--- src/rtl/msg_tx_scheduler_pkg.sv ---
// Shared types and constants for the message transmit scheduler.
package msg_tx_scheduler_pkg;

  localparam int MSG_W                 = 5;
  localparam int DEFAULT_NREQ          = 4;
  localparam int DEFAULT_START_TIMEOUT = 4;

  typedef enum logic [2:0] {
    ST_IDLE       = 3'd0,
    ST_LAUNCH     = 3'd1,
    ST_WAIT_START = 3'd2,
    ST_WAIT_DONE  = 3'd3,
    ST_COOLDOWN   = 3'd4
  } state_e;

endpackage

--- src/rtl/msg_tx_scheduler_rr_arbiter.sv ---
// Combinational round-robin arbiter: the search starts one past last_grant
// and wraps, so a requester is not re-granted before the others get a turn.
module rr_arbiter #(
  parameter int NREQ = 4,
  parameter int IW   = $clog2(NREQ)
) (
  input  logic [NREQ-1:0] req,
  input  logic [IW-1:0]   last_grant,
  output logic [NREQ-1:0] grant,
  output logic [IW-1:0]   grant_idx
);

  logic found_s;

  // first active requester after last_grant, in wrap-around order
  always_comb begin
    grant     = '0;
    grant_idx = '0;
    found_s   = 1'b0;
    for (int off = 1; off <= NREQ; off++) begin
      int            cand;
      logic [IW-1:0] idx_v;
      cand = int'(last_grant) + off;
      if (cand >= NREQ) begin
        cand = cand - NREQ;
      end else begin
        cand = cand;
      end
      idx_v = IW'(cand);
      if (!found_s && req[idx_v]) begin
        grant[idx_v] = 1'b1;
        grant_idx    = idx_v;
        found_s      = 1'b1;
      end else begin
        found_s = found_s;
      end
    end
  end

endmodule

--- src/rtl/msg_tx_scheduler.sv ---
// Round-robin scheduler that captures one requester's payload at a time and
// hands it to a serial transmitter, tracking start timeout and completion.
module msg_tx_scheduler
  import msg_tx_scheduler_pkg::*;
#(
  parameter int NREQ          = DEFAULT_NREQ,
  parameter int START_TIMEOUT = DEFAULT_START_TIMEOUT
) (
  input  logic                  clk,
  input  logic                  rst,
  input  logic [NREQ-1:0]       req,
  input  logic [NREQ*MSG_W-1:0] req_msg,
  output logic [NREQ-1:0]       ack,
  output logic [NREQ-1:0]       done,
  output logic                  tx_send,
  output logic [MSG_W-1:0]      tx_msg,
  input  logic                  tx_valid,
  output logic                  busy,
  output logic                  err
);

  localparam int IW = $clog2(NREQ);
  localparam int CW = (START_TIMEOUT < 1) ? 1 : $clog2(START_TIMEOUT + 1);

  state_e            state_r, state_s;
  logic [IW-1:0]     last_grant_r, last_grant_s;
  logic [CW-1:0]     cnt_r, cnt_s;
  logic [NREQ-1:0]   grant_s;
  logic [IW-1:0]     grant_idx_s;
  logic              grant_ok_s, timeout_s;

  logic [NREQ-1:0]   ack_r, ack_s, done_r, done_s;
  logic              send_r, send_s, busy_r, busy_s, err_r, err_s;
  logic [MSG_W-1:0]  msg_r, msg_s;

  rr_arbiter #(.NREQ(NREQ), .IW(IW)) u_arb (
    .req        (req),
    .last_grant (last_grant_r),
    .grant      (grant_s),
    .grant_idx  (grant_idx_s)
  );

  // a foreign or stale frame on the line blocks any new grant
  assign grant_ok_s = (|req) && !tx_valid;
  assign timeout_s  = (cnt_r == CW'(START_TIMEOUT));

  // state and datapath registers
  always_ff @(posedge clk or negedge rst) begin
    if (!rst) begin
      state_r      <= ST_IDLE;
      last_grant_r <= IW'(NREQ - 1);
      cnt_r        <= '0;
    end else begin
      state_r      <= state_s;
      last_grant_r <= last_grant_s;
      cnt_r        <= cnt_s;
    end
  end

  // next-state decode
  always_comb begin
    state_s = state_r;
    case (state_r)
      ST_IDLE: begin
        if (grant_ok_s) state_s = ST_LAUNCH;
        else            state_s = ST_IDLE;
      end
      ST_LAUNCH:     state_s = ST_WAIT_START;
      ST_WAIT_START: begin
        if (tx_valid)       state_s = ST_WAIT_DONE;
        else if (timeout_s) state_s = ST_IDLE;
        else                state_s = ST_WAIT_START;
      end
      ST_WAIT_DONE: begin
        if (!tx_valid) state_s = ST_COOLDOWN;
        else           state_s = ST_WAIT_DONE;
      end
      ST_COOLDOWN:   state_s = ST_IDLE;
      default:       state_s = ST_IDLE;
    endcase
  end

  // next values of the registered outputs and datapath
  always_comb begin
    ack_s        = '0;
    done_s       = '0;
    send_s       = 1'b0;
    err_s        = 1'b0;
    msg_s        = msg_r;
    cnt_s        = cnt_r;
    last_grant_s = last_grant_r;
    busy_s       = (state_s != ST_IDLE);
    case (state_r)
      ST_IDLE: begin
        if (grant_ok_s) begin
          ack_s        = grant_s;
          msg_s        = req_msg[grant_idx_s*MSG_W +: MSG_W];
          last_grant_s = grant_idx_s;
        end else begin
          ack_s = '0;
        end
      end
      ST_LAUNCH: begin
        send_s = 1'b1;
        cnt_s  = '0;
      end
      ST_WAIT_START: begin
        if (tx_valid) begin
          cnt_s = cnt_r;
        end else if (timeout_s) begin
          err_s = 1'b1;
        end else begin
          cnt_s = cnt_r + CW'(1);
        end
      end
      ST_WAIT_DONE: begin
        if (!tx_valid) done_s = {{(NREQ-1){1'b0}}, 1'b1} << last_grant_r;
        else           done_s = '0;
      end
      ST_COOLDOWN: begin
        done_s = '0;
      end
      default: begin
        done_s = '0;
      end
    endcase
  end

  // output registers
  always_ff @(posedge clk or negedge rst) begin
    if (!rst) begin
      ack_r  <= '0;
      done_r <= '0;
      send_r <= 1'b0;
      busy_r <= 1'b0;
      err_r  <= 1'b0;
      msg_r  <= '0;
    end else begin
      ack_r  <= ack_s;
      done_r <= done_s;
      send_r <= send_s;
      busy_r <= busy_s;
      err_r  <= err_s;
      msg_r  <= msg_s;
    end
  end

  assign ack     = ack_r;
  assign done    = done_r;
  assign tx_send = send_r;
  assign busy    = busy_r;
  assign err     = err_r;
  assign tx_msg  = msg_r;

endmodule

--- config.mk ---
export PLATFORM = ihp-sg13g2
export DESIGN_NAME = msg_tx_scheduler
export DESIGN_NICKNAME = d
export VERILOG_FILES = /design/src/rtl/msg_tx_scheduler_pkg.sv /design/src/rtl/msg_tx_scheduler_rr_arbiter.sv /design/src/rtl/msg_tx_scheduler.sv
export SDC_FILE = /design/constraint.sdc
export NUM_CORES = 1
export LEC_CHECK = 0
export BUFFER_PORTS_ARGS = -buffer_cell sg13g2_buf_1
export CAP_MARGIN = 25
export CORE_MARGIN = 20
export CORE_UTILIZATION = 30
export DETAILED_ROUTE_END_ITERATION = 10
export HOLD_SLACK_MARGIN = 0.1
export MAX_ROUTING_LAYER = Metal4
export PLACE_DENSITY = 0.58
export SETUP_SLACK_MARGIN = 0.15
export SYNTH_ARGS = -nofsm -noshare
export SYNTH_HDL_FRONTEND = slang
export SYNTH_SLANG_ARGS = --single-unit
--- constraint.sdc ---
create_clock -name clk -period 2.08 [get_ports clk]
set_clock_uncertainty 0.05 [all_clocks]
set_input_delay 0 -clock clk [delete_from_list [all_inputs] [get_ports clk]]
set_output_delay 0 -clock clk [all_outputs]
set_load 0.005 [all_outputs]
# Word level (Yosys, flattened, before mapping)
# Index checks and enable logic that the tools add are counted.
[word_totals] ff_bits=24 in_bits=27 output_inout_bits=16
[classes] addsub=9 multipliers=1 n_lt_le_gt_ge=12 eq_ne=6 shift=2 n_mux=47 bitwise=3 n_reduce_logical=18
[op_table] operator="$mux W4" n=8
[op_table] operator="$mux W2" n=10
[op_table] operator="$shiftx A20 B6 Y5" n=1
[op_table] operator="$mux W1" n=16
[op_table] operator="$lt A2 B3 Y1 const B" n=4
[op_table] operator="$or A4 B4 Y4" n=3
[op_table] operator="$pmux W3 S4" n=1
[op_table] operator="$ge A3 B3 Y1 const B" n=3
[op_table] operator="$mux W3" n=3
[op_table] operator="$bmux W1 S2" n=4
[op_table] operator="$demux W1 S2" n=4
[op_table] operator="$ge A2 B1 Y1 const B" n=4
[op_table] operator="$logic_and A1 B1 Y1" n=8
[op_table] operator="$sub A2 B1 Y2 const B" n=4
[op_table] operator="$add A2 B2 Y3 const B" n=2
[op_table] operator="$eq A3 B2 Y1 const B" n=2
[op_table] operator="$pmux W3 S2" n=1
[op_table] operator="$mul A2 B3 Y5 const B" n=1
[op_table] operator="$add A2 B3 Y4 const B" n=1
[op_table] operator="$ge A4 B3 Y1 const B" n=1
[op_table] operator="$logic_not A1 Y1" n=4
[op_table] operator="$ne A2 B2 Y1 const B" n=2
[op_table] operator="$reduce_or A4 Y1" n=1
[op_table] operator="$shl A1 B2 Y4 const A" n=1
[op_table] operator="9 further kinds" n=9

# Logic depth before layout (Yosys ltp)
# Gate-level depths: netlist of the first run.
[logic_depth] depth_word=17 depth_mapped=8 depth_no_buf=6

# By module
# From an unflattened synthesis of the first run, not the netlist that was laid out.
[hier_totals] hier_cells=131 hier_area_um2=2380.4
[modules_own_cells] mod="msg_tx_scheduler" instances=1 cells_per_inst=96 area_per_inst_um2=2021.2 seq_area_each_um2=1175.7
[modules_own_cells] mod="rr_arbiter" instances=1 cells_per_inst=35 area_per_inst_um2=359.2 seq_area_each_um2=0.0

# Worst setup path after synthesis of the first run
# No wires, ideal clock.
[synth_timing] path_kind="register -> register" startpoint="register last_grant_r[0]" endpoint="register msg_r[1], in the netlist tx_msg[1]" setup_time_ns=0.120 arrival_ns=0.865 required_time_ns=1.910 slack_ns=1.045 path_stages_with_launch=9 n_path_buf=2 period_less_slack_ns=1.035 path_cell_list="dfrbpq_1 buf_8 nand2_2 nand3_1 a21oi_2 buf_8 mux2_1 a22oi_1 nand2_1"
[synth_via] elab_chain_len=17 elab_cells_between_ends=39 cone_classes="add/sub (8); mul (1); order compare (4); shift (1); mux (19); reduce/logical (6)"
[synth_rtl] element="start, declared" line="msg_tx_scheduler.sv:26" rtl="logic [IW-1:0] last_grant_r, last_grant_s;"
[synth_rtl] element="start signal, assigned" line="msg_tx_scheduler.sv:51" rtl="last_grant_r <= IW'(NREQ - 1);"
[synth_rtl] element="start signal, assigned" line="msg_tx_scheduler.sv:55" rtl="last_grant_r <= last_grant_s;"
[synth_rtl] element="$add A2 B1 Y3" line="msg_tx_scheduler_rr_arbiter.sv:23" rtl="cand = int'(last_grant) + off;"
[synth_rtl] element="$ge A3 B3 Y1 or $sub A2 B1 Y2 (tied branches)" line="msg_tx_scheduler_rr_arbiter.sv:24, msg_tx_scheduler_rr_arbiter.sv:25"
[synth_rtl] element="$mux W2" line="msg_tx_scheduler_rr_arbiter.sv:24" rtl="if (cand >= NREQ) begin"
[synth_rtl] element="$bmux W1 S2" line="msg_tx_scheduler_rr_arbiter.sv:30" rtl="if (!found_s && req[idx_v]) begin"
[synth_rtl] element="$mux W1 (implied by the code)" line="msg_tx_scheduler_rr_arbiter.sv:30"
[synth_rtl] element="$mux W1" line="msg_tx_scheduler_rr_arbiter.sv:30"
[synth_rtl] element="$logic_not A1 Y1" line="msg_tx_scheduler_rr_arbiter.sv:30"
[synth_rtl] element="$logic_and A1 B1 Y1" line="msg_tx_scheduler_rr_arbiter.sv:30"
[synth_rtl] element="$mux W1" line="msg_tx_scheduler_rr_arbiter.sv:30"
[synth_rtl] element="$logic_not A1 Y1" line="msg_tx_scheduler_rr_arbiter.sv:30"
[synth_rtl] element="$logic_and A1 B1 Y1" line="msg_tx_scheduler_rr_arbiter.sv:30"
[synth_rtl] element="$mux W1" line="msg_tx_scheduler_rr_arbiter.sv:30"
[synth_rtl] element="$logic_not A1 Y1" line="msg_tx_scheduler_rr_arbiter.sv:30"
[synth_rtl] element="$logic_and A1 B1 Y1" line="msg_tx_scheduler_rr_arbiter.sv:30"
[synth_rtl] element="$mux W2 (*)" line="msg_tx_scheduler_rr_arbiter.sv:30"
[synth_rtl] element="$mul A2 B3 Y5 (*)" line="msg_tx_scheduler.sv:97" rtl="msg_s = req_msg[grant_idx_s*MSG_W +: MSG_W];"
[synth_rtl] element="$shiftx A20 B6 Y5 (*)" line="msg_tx_scheduler.sv:97"
[synth_rtl] element="end signal, assigned" line="msg_tx_scheduler.sv:144" rtl="msg_r <= msg_s;"
[synth_rtl] element="end, declared" line="msg_tx_scheduler.sv:34" rtl="logic [MSG_W-1:0] msg_r, msg_s;"
# Mark *: on every way between the ends. The rest lies on a longest branch, timed or not. The select of a mux whose other input is x is not followed.
# A chain may end at the register's enable or synchronous reset.

# Worst setup path after layout of the first run
[layout_timing] startpoint="input port req[3]" endpoint="register msg_r[4], in the netlist tx_msg[4]"
[layout_via] elab_chain_len=14 elab_cells_between_ends=26 cone_classes="mul (1); shift (1); mux (15); reduce/logical (9)"
[layout_rtl] element="start, declared" line="msg_tx_scheduler.sv:11" rtl="input logic [NREQ-1:0] req,"
[layout_rtl] element="$bmux W1 S2" line="msg_tx_scheduler_rr_arbiter.sv:30"
[layout_rtl] element="$mux W1 (implied by the code)" line="msg_tx_scheduler_rr_arbiter.sv:30"
[layout_rtl] element="$mux W1" line="msg_tx_scheduler_rr_arbiter.sv:30"
[layout_rtl] element="$logic_not A1 Y1" line="msg_tx_scheduler_rr_arbiter.sv:30"
[layout_rtl] element="$logic_and A1 B1 Y1" line="msg_tx_scheduler_rr_arbiter.sv:30"
[layout_rtl] element="$mux W1" line="msg_tx_scheduler_rr_arbiter.sv:30"
[layout_rtl] element="$logic_not A1 Y1" line="msg_tx_scheduler_rr_arbiter.sv:30"
[layout_rtl] element="$logic_and A1 B1 Y1" line="msg_tx_scheduler_rr_arbiter.sv:30"
[layout_rtl] element="$mux W1" line="msg_tx_scheduler_rr_arbiter.sv:30"
[layout_rtl] element="$logic_not A1 Y1" line="msg_tx_scheduler_rr_arbiter.sv:30"
[layout_rtl] element="$logic_and A1 B1 Y1" line="msg_tx_scheduler_rr_arbiter.sv:30"
[layout_rtl] element="$mux W2" line="msg_tx_scheduler_rr_arbiter.sv:30"
[layout_rtl] element="$mul A2 B3 Y5" line="msg_tx_scheduler.sv:97"
[layout_rtl] element="$shiftx A20 B6 Y5" line="msg_tx_scheduler.sv:97"
# Several ways; a longest one is shown, not always the timed one. The select of a mux whose other input is x is not followed.

==> results.json, run 1 <==
{
  "tns_ns": 0,
  "status": "complete, no violations",
  "peakVddDrop_uv": 4190,
  "powerDensity_mw_per_mm2": 516,
  "syn_area_sq_mm": 0.00238,
  "synth.avg_cell_area_sq_um": 17.3,
  "p_sw_frac": 0.262,
  "multi_input_area_sq_mm": 0.00105,
  "syn-num-nets": 165,
  "place_area_sq_mm": 0.00263,
  "start_kind": "primary input",
  "ant_nets": 0,
  "cp_common_cell": "dlygate4sd3_1",
  "gp_congestion": 0.737,
  "wl_per_cell_um": 23.2,
  "crit_type": "primary input to register",
  "fin_nets": 244,
  "fanout_violations": 0,
  "use_metal3": 0.0675,
  "start_util": 0.323,
  "arrival_ns": 1.87,
  "ys_ff_latch": 24,
  "synth_area_leader_cell": "dfrbpq_1",
  "finalMaxSlewViolations": 0,
  "power_frac_seq": 0.546,
  "slowest_stage": "dlygate4sd3_1",
  "endpoint_kind": "register",
  "synth_area_leaders": "dfrbpq_1 (49%), mux2_1 (8.4%), nand2_1 (6.1%)",
  "synth_ff_type": "dfrbpq_1",
  "p_int_uw": 1200,
  "portBuffers": 42,
  "gr-usage-metal2": 0.107,
  "clkLatencyLatePin_ns": 0.19,
  "die_y_um": 129,
  "clock_path_buffers": 2,
  "drc": 0,
  "cts_tree": "built",
  "crit_chain": "dlygate4sd3_1 > buf_1 > nand2b_1 > nand3_1 > a21oi_2 > mux2_1 > dlygate4sd3_1 > a22oi_1 > dlygate4sd3_1 > nand2_1",
  "setup_viol": 0,
  "grt_overflow": 0,
  "finalCritPeriodShare": 0.882,
  "fin_crit_ns": 1.84,
  "worst-path-max-fanout": 8,
  "routed_wl_um": 4980,
  "tightest_slew_ns": 0.219,
  "rsz0062_at_grt": "false",
  "clock.fmax_ghz": 0.545,
  "ys_seq_area_frac": 0.494,
  "yosysWarnings": 1,
  "drive_gt1_frac": 0.0791,
  "cts-root-buf": "buf_4",
  "grt_pass1_vias": 1222,
  "rows": 22,
  "synth_most_common_cell": "dfrbpq_1",
  "core-area_sq_mm": 0.00738,
  "drt_iter0_markers": 79,
  "post-dp-hpwl_um": 3630,
  "p_switching_uw": 425,
  "cp_slowest_stage_delay_ns": 0.38,
  "pwr-share-clk": 0.112,
  "grt_usage": 0.0590,
  "yosysUniqueCellTypes": 27,
  "max_slew_margin": 0.913,
  "dr.pass1.iters": 4,
  "design_area_sq_mm": 0.00315,
  "gr-max-usage-layer": "Metal2",
  "ioPinCount": 43,
  "regArea_sq_mm": 0.00118,
  "p_leak_uw": 0.283,
  "required_ns": 2.11,
  "syn2layout_area_growth_pct": 32.1,
  "grt_pass1_wl_um": 7730,
  "h-tree-depth": 2,
  "dr_total_vias": 1232,
  "die-area_sq_mm": 0.0167,
  "whs_ns": 0.232,
  "cts_setup_buffers": 0,
  "p_comb_frac": 0.343,
  "fillers": 463,
  "numCtsBuffers": 5,
  "taps": 0,
  "grt_max_degree": 9,
  "yosys-top-cells-count": "dfrbpq_1 (24), nand2_1 (20), nor2_1 (13)",
  "numClockSinks": 24,
  "hold_viol_final": 0,
  "diodes": 0,
  "cp_num_buf_inv": 4,
  "die_w_um": 129,
  "synthCells": 138,
  "synth_top_area_frac": 0.494,
  "hold_class": "register to register",
  "cap_violations": 0,
  "vias_per_cell": 5.73,
  "antenna_found_initial": 0,
  "cp_top_family": "buffers and inverters",
  "clk_pin_slew_worst_paths_ns": 0.04,
  "use_metal4": 0
}
-- through the flow --
step           std cells  worst slack, ns  power (uW)  utilization
2_1_floorplan        138             1.05        1290            -
3_3_place_gp         183            0.737        1360        0.356
3_5_place_dp         183            0.702        1360        0.356
4_1_cts              215            0.222        1630        0.426
5_1_grt              215            0.161        1720        0.426
6_report             215            0.245        1620        0.426
-- logic make-up (layout without fill, tap and decap cells) --
family	after synthesis	in the layout	synth area share
flops	24	24	0.494
mux	11	11	0.0838
buf+inv	12	89	0.0678
compound gates	28	28	0.116
simple gates	63	63	0.238
-- routing by layer --
metal | vias up | wire, um
Metal1 | 652 | -
Metal5 | - | 0
Metal3 | 12 | 2390
Metal2 | 568 | 2540
Metal4 | 0 | 52
-- path summary, 6_finish.rpt --
kind                                              end  slack (ns)  cells past startpoint                         from
worst min register to register  tx_msg[3]$_DFFE_PN0P_        0.23                      2        tx_msg[3]$_DFFE_PN0P_
worst max-delay path            tx_msg[4]$_DFFE_PN0P_        0.24                     10                       req[3]
max in group asynchronous            ack[1]$_DFF_PN0_        1.03                      4                          rst
worst min-delay path            tx_msg[3]$_DFFE_PN0P_        0.23                      2        tx_msg[3]$_DFFE_PN0P_
min in group asynchronous       tx_msg[0]$_DFFE_PN0P_        0.42                      2                          rst
worst max register to register  tx_msg[4]$_DFFE_PN0P_        0.26                      9  last_grant_r[1]$_DFFE_PN1P_
-- registers in the layout, summed over array words and instances, names as in the netlist --
name          flops
done              4
busy              1
err               1
tx_msg            5
cnt_r             3
ack               4
tx_send           1
state_r           3
last_grant_r      2
-- layout by cell type, fill, tap and decap left out, types with 3 or more instances in the layout --
master	synthesis	routed
nand2_1	20	20
dlygate4sd3_1	0	27
buf_4	2	5
mux2_1	11	11
nand2b_1	4	4
dfrbpq_1	24	24
a22oi_1	7	7
nor2b_1	3	3
nor2_1	13	13
inv_1	5	5
buf_1	0	49
and2_1	3	3
nor3_1	4	4
nor2_2	3	3
a21oi_1	9	9
o21ai_1	10	10
-- area by class of cell --
class                      count  share of cell area
clock buffer                   5              0.0231
inverter                       6              0.0121
multi-input combinational    102               0.332
sequential                    24               0.374
timing repair buffer          78               0.259
-- power groups by stage --
| stage | Combinational, uW | Clock [uW] | Sequential [uW] |
|---|---|---|---|
| after floorplan | 423 | 0 | 871 |
| after global placement | 469 | 0 | 892 |
| after detailed placement | 470 | 0 | 893 |
| after CTS | 553 | 191 | 886 |
| after global routing | 610 | 208 | 897 |
| final | 556 | 181 | 885 |
-- worst register-to-register path, stage delays in order (launching register included) --
cell           delay (ns)
dfrbpq_1             0.22
buf_2                0.12
inv_4                0.05
nand3_1              0.09
a21oi_2              0.12
mux2_1               0.18
dlygate4sd3_1        0.38
a22oi_1              0.08
dlygate4sd3_1        0.38
nand2_1              0.04
-- repair_timing --
action	in CTS	in global routing
endpoints found under the hold margin	17	0
hold buffers	27	0
gates resized for setup	0	2
setup endpoints to repair	0	1
No activity file was read; power rests on OpenSTA's default activity.
==> inputs of run 2 (changes only) <==
--- a/config.mk
+++ b/config.mk
@@ -13,7 +13,9 @@
 export HOLD_SLACK_MARGIN = 0.1
 export MAX_ROUTING_LAYER = Metal4
 export PLACE_DENSITY = 0.58
+export RECOVER_POWER = 50
 export SETUP_SLACK_MARGIN = 0.15
 export SYNTH_ARGS = -nofsm -noshare
 export SYNTH_HDL_FRONTEND = slang
+export SYNTH_HIERARCHICAL = 1
 export SYNTH_SLANG_ARGS = --single-unit
==> run 2 against run 1 <==
Net effect: core utilization is 3.6 points lower; sequential share of layout area grew 3.4 points; synthesized cell count decreased by 5.1%; largest power group unchanged; critical path type is now register to register; area after synthesis about the same; critical endpoint is now tx_msg[2]$_DFFE_PN0P_; cell count is 11% lower; first-iteration DRC count fell by 54%.
==> results.json, run 2 <==
{
  "cp_top_family": "compound AO/OA/AOI/OAI gates",
  "fin_ws_ns": 0.437,
  "status": "complete, no violations",
  "grt_pass1_wl_um": 6810,
  "ys_ff_latch": 24,
  "drc": 0,
  "finalNonFillerCells": 191,
  "cts_tree": "built",
  "die_w_um": 129,
  "max_slew_margin": 0.744,
  "p_leak_uw": 0.295,
  "layout_common_cells": "buf_1 (51), dfrbpq_1 (24), nor2_1 (16), o21ai_1 (12), inv_1 (11)",
  "drt_iter0_markers": 36,
  "power_frac_seq": 0.561,
  "syn-num-nets": 158,
  "p_int_uw": 1180,
  "required_ns": 2.10,
  "endpoint_kind": "register",
  "syn_area_sq_mm": 0.00238,
  "synth_area_leaders": "dfrbpq_1 (49%), mux4_1 (8.0%), nor2_1 (4.9%)",
  "clk_pin_slew_worst_paths_ns": 0.05,
  "layout_commonest_cell": "buf_1",
  "hold_class": "primary input to register",
  "ys_seq_area_frac": 0.494,
  "taps": 0,
  "dr_total_vias": 1063,
  "dp_cells": 176,
  "slowest_stage": "o21ai_1",
  "grt_usage": 0.0513,
  "yosys-top-cells-count": "dfrbpq_1 (24), nor2_1 (16), o21ai_1 (12)",
  "cts-root-buf": "buf_4",
  "clock.fmax_ghz": 0.609,
  "synth_most_common_cell": "dfrbpq_1",
  "tightest_slew_ns": 0.641,
  "numCtsBuffers": 5,
  "h-tree-depth": 2,
  "cap_violations": 0,
  "antenna_found_initial": 0,
  "powerDensity_mw_per_mm2": 547,
  "worst-path-max-fanout": 7,
  "core-area_sq_mm": 0.00738,
  "start_util": 0.322,
  "largest_reg_flops": 5,
  "fin_crit_ns": 1.64,
  "cp_num_buf_inv": 2,
  "die-area_sq_mm": 0.0167,
  "p_sw_frac": 0.250,
  "p_comb_frac": 0.324,
  "dr.pass1.iters": 4,
  "ioPinCount": 43,
  "portBuffers": 42,
  "arrival_ns": 1.67,
  "synth_top_area_frac": 0.494,
  "clkLatencyLatePin_ns": 0.19,
  "tns_ns": 0,
  "finalMaxSlewViolations": 0,
  "synthCells": 131,
  "drive_gt1_frac": 0.0576,
  "crit_chain": "inv_1 > inv_8 > a22oi_1 > o21ai_1 > mux4_1 > mux2_2",
  "ant_nets": 0,
  "hold_viol_final": 0,
  "fanout_violations": 0,
  "wl_per_cell_um": 23.6,
  "vias_per_cell": 5.57,
  "die_y_um": 129,
  "p_switching_uw": 394,
  "crit_type": "register to register",
  "yosysUniqueCellTypes": 26,
  "syn2layout_area_growth_pct": 21.0,
  "synth.avg_cell_area_sq_um": 18.2,
  "grt_overflow": 0,
  "synth_area_leader_cell": "dfrbpq_1",
  "rows": 22,
  "diodes": 0,
  "numClockSinks": 24,
  "fin_nets": 220,
  "peakVddDrop_uv": 4680,
  "cp_slowest_stage_delay_ns": 0.51,
  "post-place-ws_ns": 0.439,
  "pwr-share-clk": 0.116,
  "synth_ff_type": "dfrbpq_1",
  "setup_viol": 0,
  "start_kind": "register",
  "gp_congestion": 0.604,
  "rsz0062_at_grt": "false",
  "grt_pass1_vias": 1131,
  "grt_max_degree": 9,
  "yosysWarnings": 4,
  "finalCritPeriodShare": 0.790,
  "post-dp-hpwl_um": 3650,
  "clock_path_buffers": 2,
  "cts_setup_buffers": 0,
  "routed_wl_um": 4520
}
## run 2: cell count changes after synthesis, sizes merged, moves of 2 or more
cell / delta
inv: +6
o21ai: +2
mux2: -4
mux4: +5
or2: +3
nand2: -17
and3: -2
nand3: +2
a22oi: -4
and2: +2
## run 2: kinds of logic after synthesis
logic type             count (synthesis)  share of synthesized area
AND/OR/NAND/NOR                       50                      0.184
buffers and inverters                 18                     0.0770
flip-flops                            24                      0.494
multiplexers                          12                      0.136
AO/OA/AOI/OAI                         27                      0.109
## run 2: stage by stage
step / hold WS (ns) / instance area [sq um] / util / total power (uW)
6_report: 0.104 / 2880 / 0.390 / 1580
5_1_grt: 0.104 / 2880 / 0.390 / 1670
4_1_cts: 0.100 / 2850 / 0.386 / 1590
3_5_place_dp: 0.153 / 2650 / 0.358 / 1400
3_3_place_gp: 0.146 / 2650 / 0.358 / 1400
2_1_floorplan: 0.0107 / 2380 / - / 1310
## run 2: cell type report
type | instances | area, sq um
clock buffer | 5 | 72.6
fill | 471 | 4500
inverter | 12 | 78.0
multi-input combinational | 89 | 1020
sequential | 24 | 1180
timing repair buffer | 61 | 533
## run 2: path summary, 6_finish.rpt
check                           slack (ns)                         from  cells past startpoint                     to
worst min-delay path                  0.10                  req_msg[16]                      3  tx_msg[1]$_DFFE_PN0P_
worst max-delay path                  0.44  last_grant_r[1]$_DFFE_PN1P_                      6  tx_msg[2]$_DFFE_PN0P_
worst min register to register        0.24  last_grant_r[1]$_DFFE_PN1P_                      1      done[3]$_DFF_PN0_
min in group asynchronous             0.32                          rst                      2      done[1]$_DFF_PN0_
worst max register to register        0.44  last_grant_r[1]$_DFFE_PN1P_                      6  tx_msg[2]$_DFFE_PN0P_
max in group asynchronous             1.14                          rst                      4   state_r[1]$_DFF_PN0_
## run 2: what timing repair did
action / 4_1_cts / 5_1_grt
resized for setup: 0 / 0
hold buffers: 8 / 2
endpoints found under the hold margin: 7 / 1
## run 2: metal layers
layer	GRT usage	wire [um]	vias to the layer above
Metal1	-	-	599
Metal2	0.0914	2640	456
Metal3	0.0598	1860	8
Metal4	0	15	0
Metal5	-	0	-
## run 2: power by group through the flow
stage | logic (uW) | registers [uW] | clock network (uW)
6_report | 510 | 883 | 182
5_1_grt | 568 | 898 | 202
4_1_cts | 516 | 887 | 188
3_5_place_dp | 505 | 894 | 0
3_3_place_gp | 506 | 897 | 0
2_1_floorplan | 431 | 875 | 0
## run 2: worst min-delay path, stage by stage
cell	delay (ns)
buf_1	0.05
mux4_1	0.15
mux2_1	0.08
==> inputs of run 3 (changes only) <==
--- a/config.mk
+++ b/config.mk
@@ -5,6 +5,7 @@
 export SDC_FILE = /design/constraint.sdc
 export NUM_CORES = 1
 export LEC_CHECK = 0
+export ABC_AREA = 1
 export BUFFER_PORTS_ARGS = -buffer_cell sg13g2_buf_1
 export CAP_MARGIN = 25
 export CORE_MARGIN = 20
@@ -12,7 +13,7 @@
 export DETAILED_ROUTE_END_ITERATION = 10
 export HOLD_SLACK_MARGIN = 0.1
 export MAX_ROUTING_LAYER = Metal4
-export PLACE_DENSITY = 0.58
+export PLACE_DENSITY = 0.56
 export RECOVER_POWER = 50
 export SETUP_SLACK_MARGIN = 0.15
 export SYNTH_ARGS = -nofsm -noshare
==> constraint.sdc (replaced) <==
create_clock -name clk -period 1.54 [get_ports clk]
set_clock_uncertainty 0.05 [all_clocks]
set_input_delay 0 -clock clk [delete_from_list [all_inputs] [get_ports clk]]
set_output_delay 0 -clock clk [all_outputs]
set_load 0.005 [all_outputs]
==> run 3 against run 2 <==
Net effect: sequential share of layout area is 11 points lower; sequential power up 35%; flip-flop and latch count unchanged; first-iteration DRC count grew to 2.9 times the previous value; area after synthesis is 24% higher; clock power up 30%; worst setup slack lost 0.35 ns; largest power group is now combinational logic; count of clock-buffer cells in the layout unchanged; fmax rose by 13%; register-to-register slack worse by 0.35 ns; highest routed layer unchanged; non-clock buffer count up 35; synthesized cell count up 78%.
==> results.json, run 3 <==
{
  "syn_area_sq_mm": 0.00294,
  "clock.fmax_ghz": 0.690,
  "antenna_found_initial": 0,
  "pwr-share-clk": 0.072,
  "die_y_um": 139,
  "clk_pin_slew_worst_paths_ns": 0.04,
  "dr.pass1.iters": 4,
  "arrival_ns": 1.47,
  "grt_pass1_vias": 1826,
  "fin_nets": 359,
  "drt_iter0_markers": 104,
  "endpoint": "tx_msg[0]$_DFFE_PN0P_",
  "routed_wl_um": 6060,
  "p_switching_uw": 1220,
  "p_sw_frac": 0.371,
  "hold_viol_final": 0,
  "crit_type": "register to register",
  "r2r-start": "last_grant_r[0]$_DFFE_PN1P_",
  "power_frac_seq": 0.364,
  "fin_crit_ns": 1.45,
  "cts_tree": "built",
  "cap_violations": 0,
  "synth.avg_cell_area_sq_um": 12.6,
  "clkLatencyLatePin_ns": 0.19,
  "grt_overflow": 0,
  "peakVddDrop_uv": 14900,
  "synth_area_leader_cell": "dfrbpq_1",
  "design_area_sq_mm": 0.00394,
  "yosysWarnings": 4,
  "power.total_uw": 3280,
  "worstSetupStartpoint": "last_grant_r[0]$_DFFE_PN1P_",
  "rsz0062_at_grt": "true",
  "rr_worst_depth": 13,
  "start_kind": "register",
  "dp_cells": 293,
  "portBuffers": 42,
  "ioPinCount": 43,
  "layout_commonest_cell": "buf_1",
  "yosysUniqueCellTypes": 21,
  "tightest_slew_ns": 0.266,
  "hold_class": "primary input to register",
  "layout_common_cells": "buf_1 (71), nand2_1 (56), nand3_1 (29), nand2_2 (27)",
  "taps": 0,
  "die-area_sq_mm": 0.0193,
  "syn2layout_area_growth_pct": 33.8,
  "fanout_violations": 0,
  "fillers": 610,
  "status": "complete, no violations",
  "synth_top_area_frac": 0.400,
  "syn-num-nets": 260,
  "powerDensity_mw_per_mm2": 832,
  "rows": 25,
  "p_int_uw": 2060,
  "regToRegSetupSlack_ns": 0.09,
  "vias_per_cell": 4.98,
  "post-dp-hpwl_um": 4640,
  "dr_total_vias": 1642,
  "place_area_sq_mm": 0.00334,
  "finalMaxSlewViolations": 0,
  "r2r-end": "tx_msg[0]$_DFFE_PN0P_",
  "final_core_util": 0.421,
  "diodes": 0,
  "p_comb_frac": 0.564,
  "yosys-top-cells-count": "nand2_1 (68), nand3_1 (29), inv_1 (26)",
  "die_w_um": 139,
  "metal3_length_um": 2690,
  "largest_reg_flops": 5,
  "endpoint_kind": "register",
  "grt_usage": 0.0612,
  "numCtsBuffers": 5,
  "p_leak_uw": 0.356,
  "synth_most_common_cell": "nand2_1",
  "ant_nets": 0,
  "drc": 0,
  "finalCritPeriodShare": 0.941,
  "wl_metal2_um": 3300,
  "max_slew_margin": 0.894,
  "finalNonFillerCells": 330,
  "grt_max_degree": 9,
  "required_ns": 1.56,
  "synth_ff_type": "dfrbpq_1",
  "h-tree-depth": 2,
  "setup_viol": 0,
  "start_util": 0.315,
  "synth_area_leaders": "dfrbpq_1 (40%), nand2_1 (17%), nand3_1 (8.9%)",
  "synthCells": 233,
  "core-area_sq_mm": 0.00934,
  "ys_seq_area_frac": 0.400,
  "cts-root-buf": "buf_4",
  "min-delay-start": "req_msg[0]",
  "grt_pass1_wl_um": 10000,
  "drive_gt1_frac": 0.179,
  "wl_per_cell_um": 18.4,
  "wl_metal4_um": 77,
  "clock_path_buffers": 2,
  "ys_ff_latch": 24,
  "numClockSinks": 24,
  "gp_congestion": 0.655,
  "worst-path-max-fanout": 8
}
-- run 3: final cells by class --
cell class	count	area, sq um	area share
Multi-Input combinational cell	174	1530	0.390
Sequential cell	24	1180	0.300
Timing Repair Buffer	96	943	0.240
Inverter	31	207	0.0525
Clock buffer	5	72.6	0.0184
-- run 3: worst min-delay path by stage --
stage / to / slack, ns / depth (start not counted)
global route: tx_msg[0]$_DFFE_PN0P_ / 0.14 / 6
floorplan: state_r[2]$_DFF_PN0_ / 0.03 / 1
finish: tx_msg[0]$_DFFE_PN0P_ / 0.12 / 6
detailed placement: done[2] / 0.17 / 1
CTS: tx_msg[0]$_DFFE_PN0P_ / 0.10 / 6
global placement: ack[3] / 0.17 / 1
-- run 3: kinds of logic after synthesis --
logic type,count (synthesis),share of synthesized area
AO/OA/AOI/OAI,8,0.0259
XOR/XNOR,2,0.00986
buffers and inverters,35,0.0912
flip-flops,24,0.400
AND/OR/NAND/NOR,164,0.473
-- run 3: stage by stage --
stage | setup TNS [ns] | hold WS, ns | setup slack (ns)
final | 0 | 0.115 | 0.0913
after global routing | -0.0288 | 0.139 | -0.0280
after CTS | 0 | 0.103 | 0.118
after detailed placement | -0.0634 | 0.173 | -0.0218
after global placement | 0 | 0.172 | 0.0280
after floorplan | 0 | 0.0286 | 0.178
-- run 3: per-layer routing --
metal / vias up / global-route usage / part of all wire
Metal5: - / - / 0
Metal2: 698 / 0.110 / 0.54
Metal4: 0 / 0 / 0.013
Metal3: 16 / 0.0705 / 0.44
Metal1: 928 / - / -
-- run 3: timing repair --
item / 4_1_cts / 5_1_grt
setup endpoints to repair: 7 / 9
pin swaps: 12 / 10
hold buffers: 19 / 0
endpoints found under the hold margin: 16 / 0
setup buffers: 11 / 2
cloned: 0 / 0
resized for setup: 22 / 8
-- run 3: critical path: stages, from the launching register on --
cell and delay, ns:
dfrbpq_2 0.22, inv_8 0.05, buf_1 0.08, xnor2_1 0.11
nor2_1 0.07, nor2_2 0.09, o21ai_1 0.06, o21ai_1 0.16
buf_4 0.18, nand2b_1 0.06, nand3_1 0.05, nand2_1 0.07
nand2_2 0.04, nand2_1 0.04
-- run 3: power groups by stage --
stage                     clock (uW)  sequential (uW)  combinational [uW]
after floorplan                    0             1190                1160
after global placement             0             1200                1570
after detailed placement           0             1200                1580
after CTS                        252             1190                1790
after global routing             265             1210                2060
final                            237             1190                1850
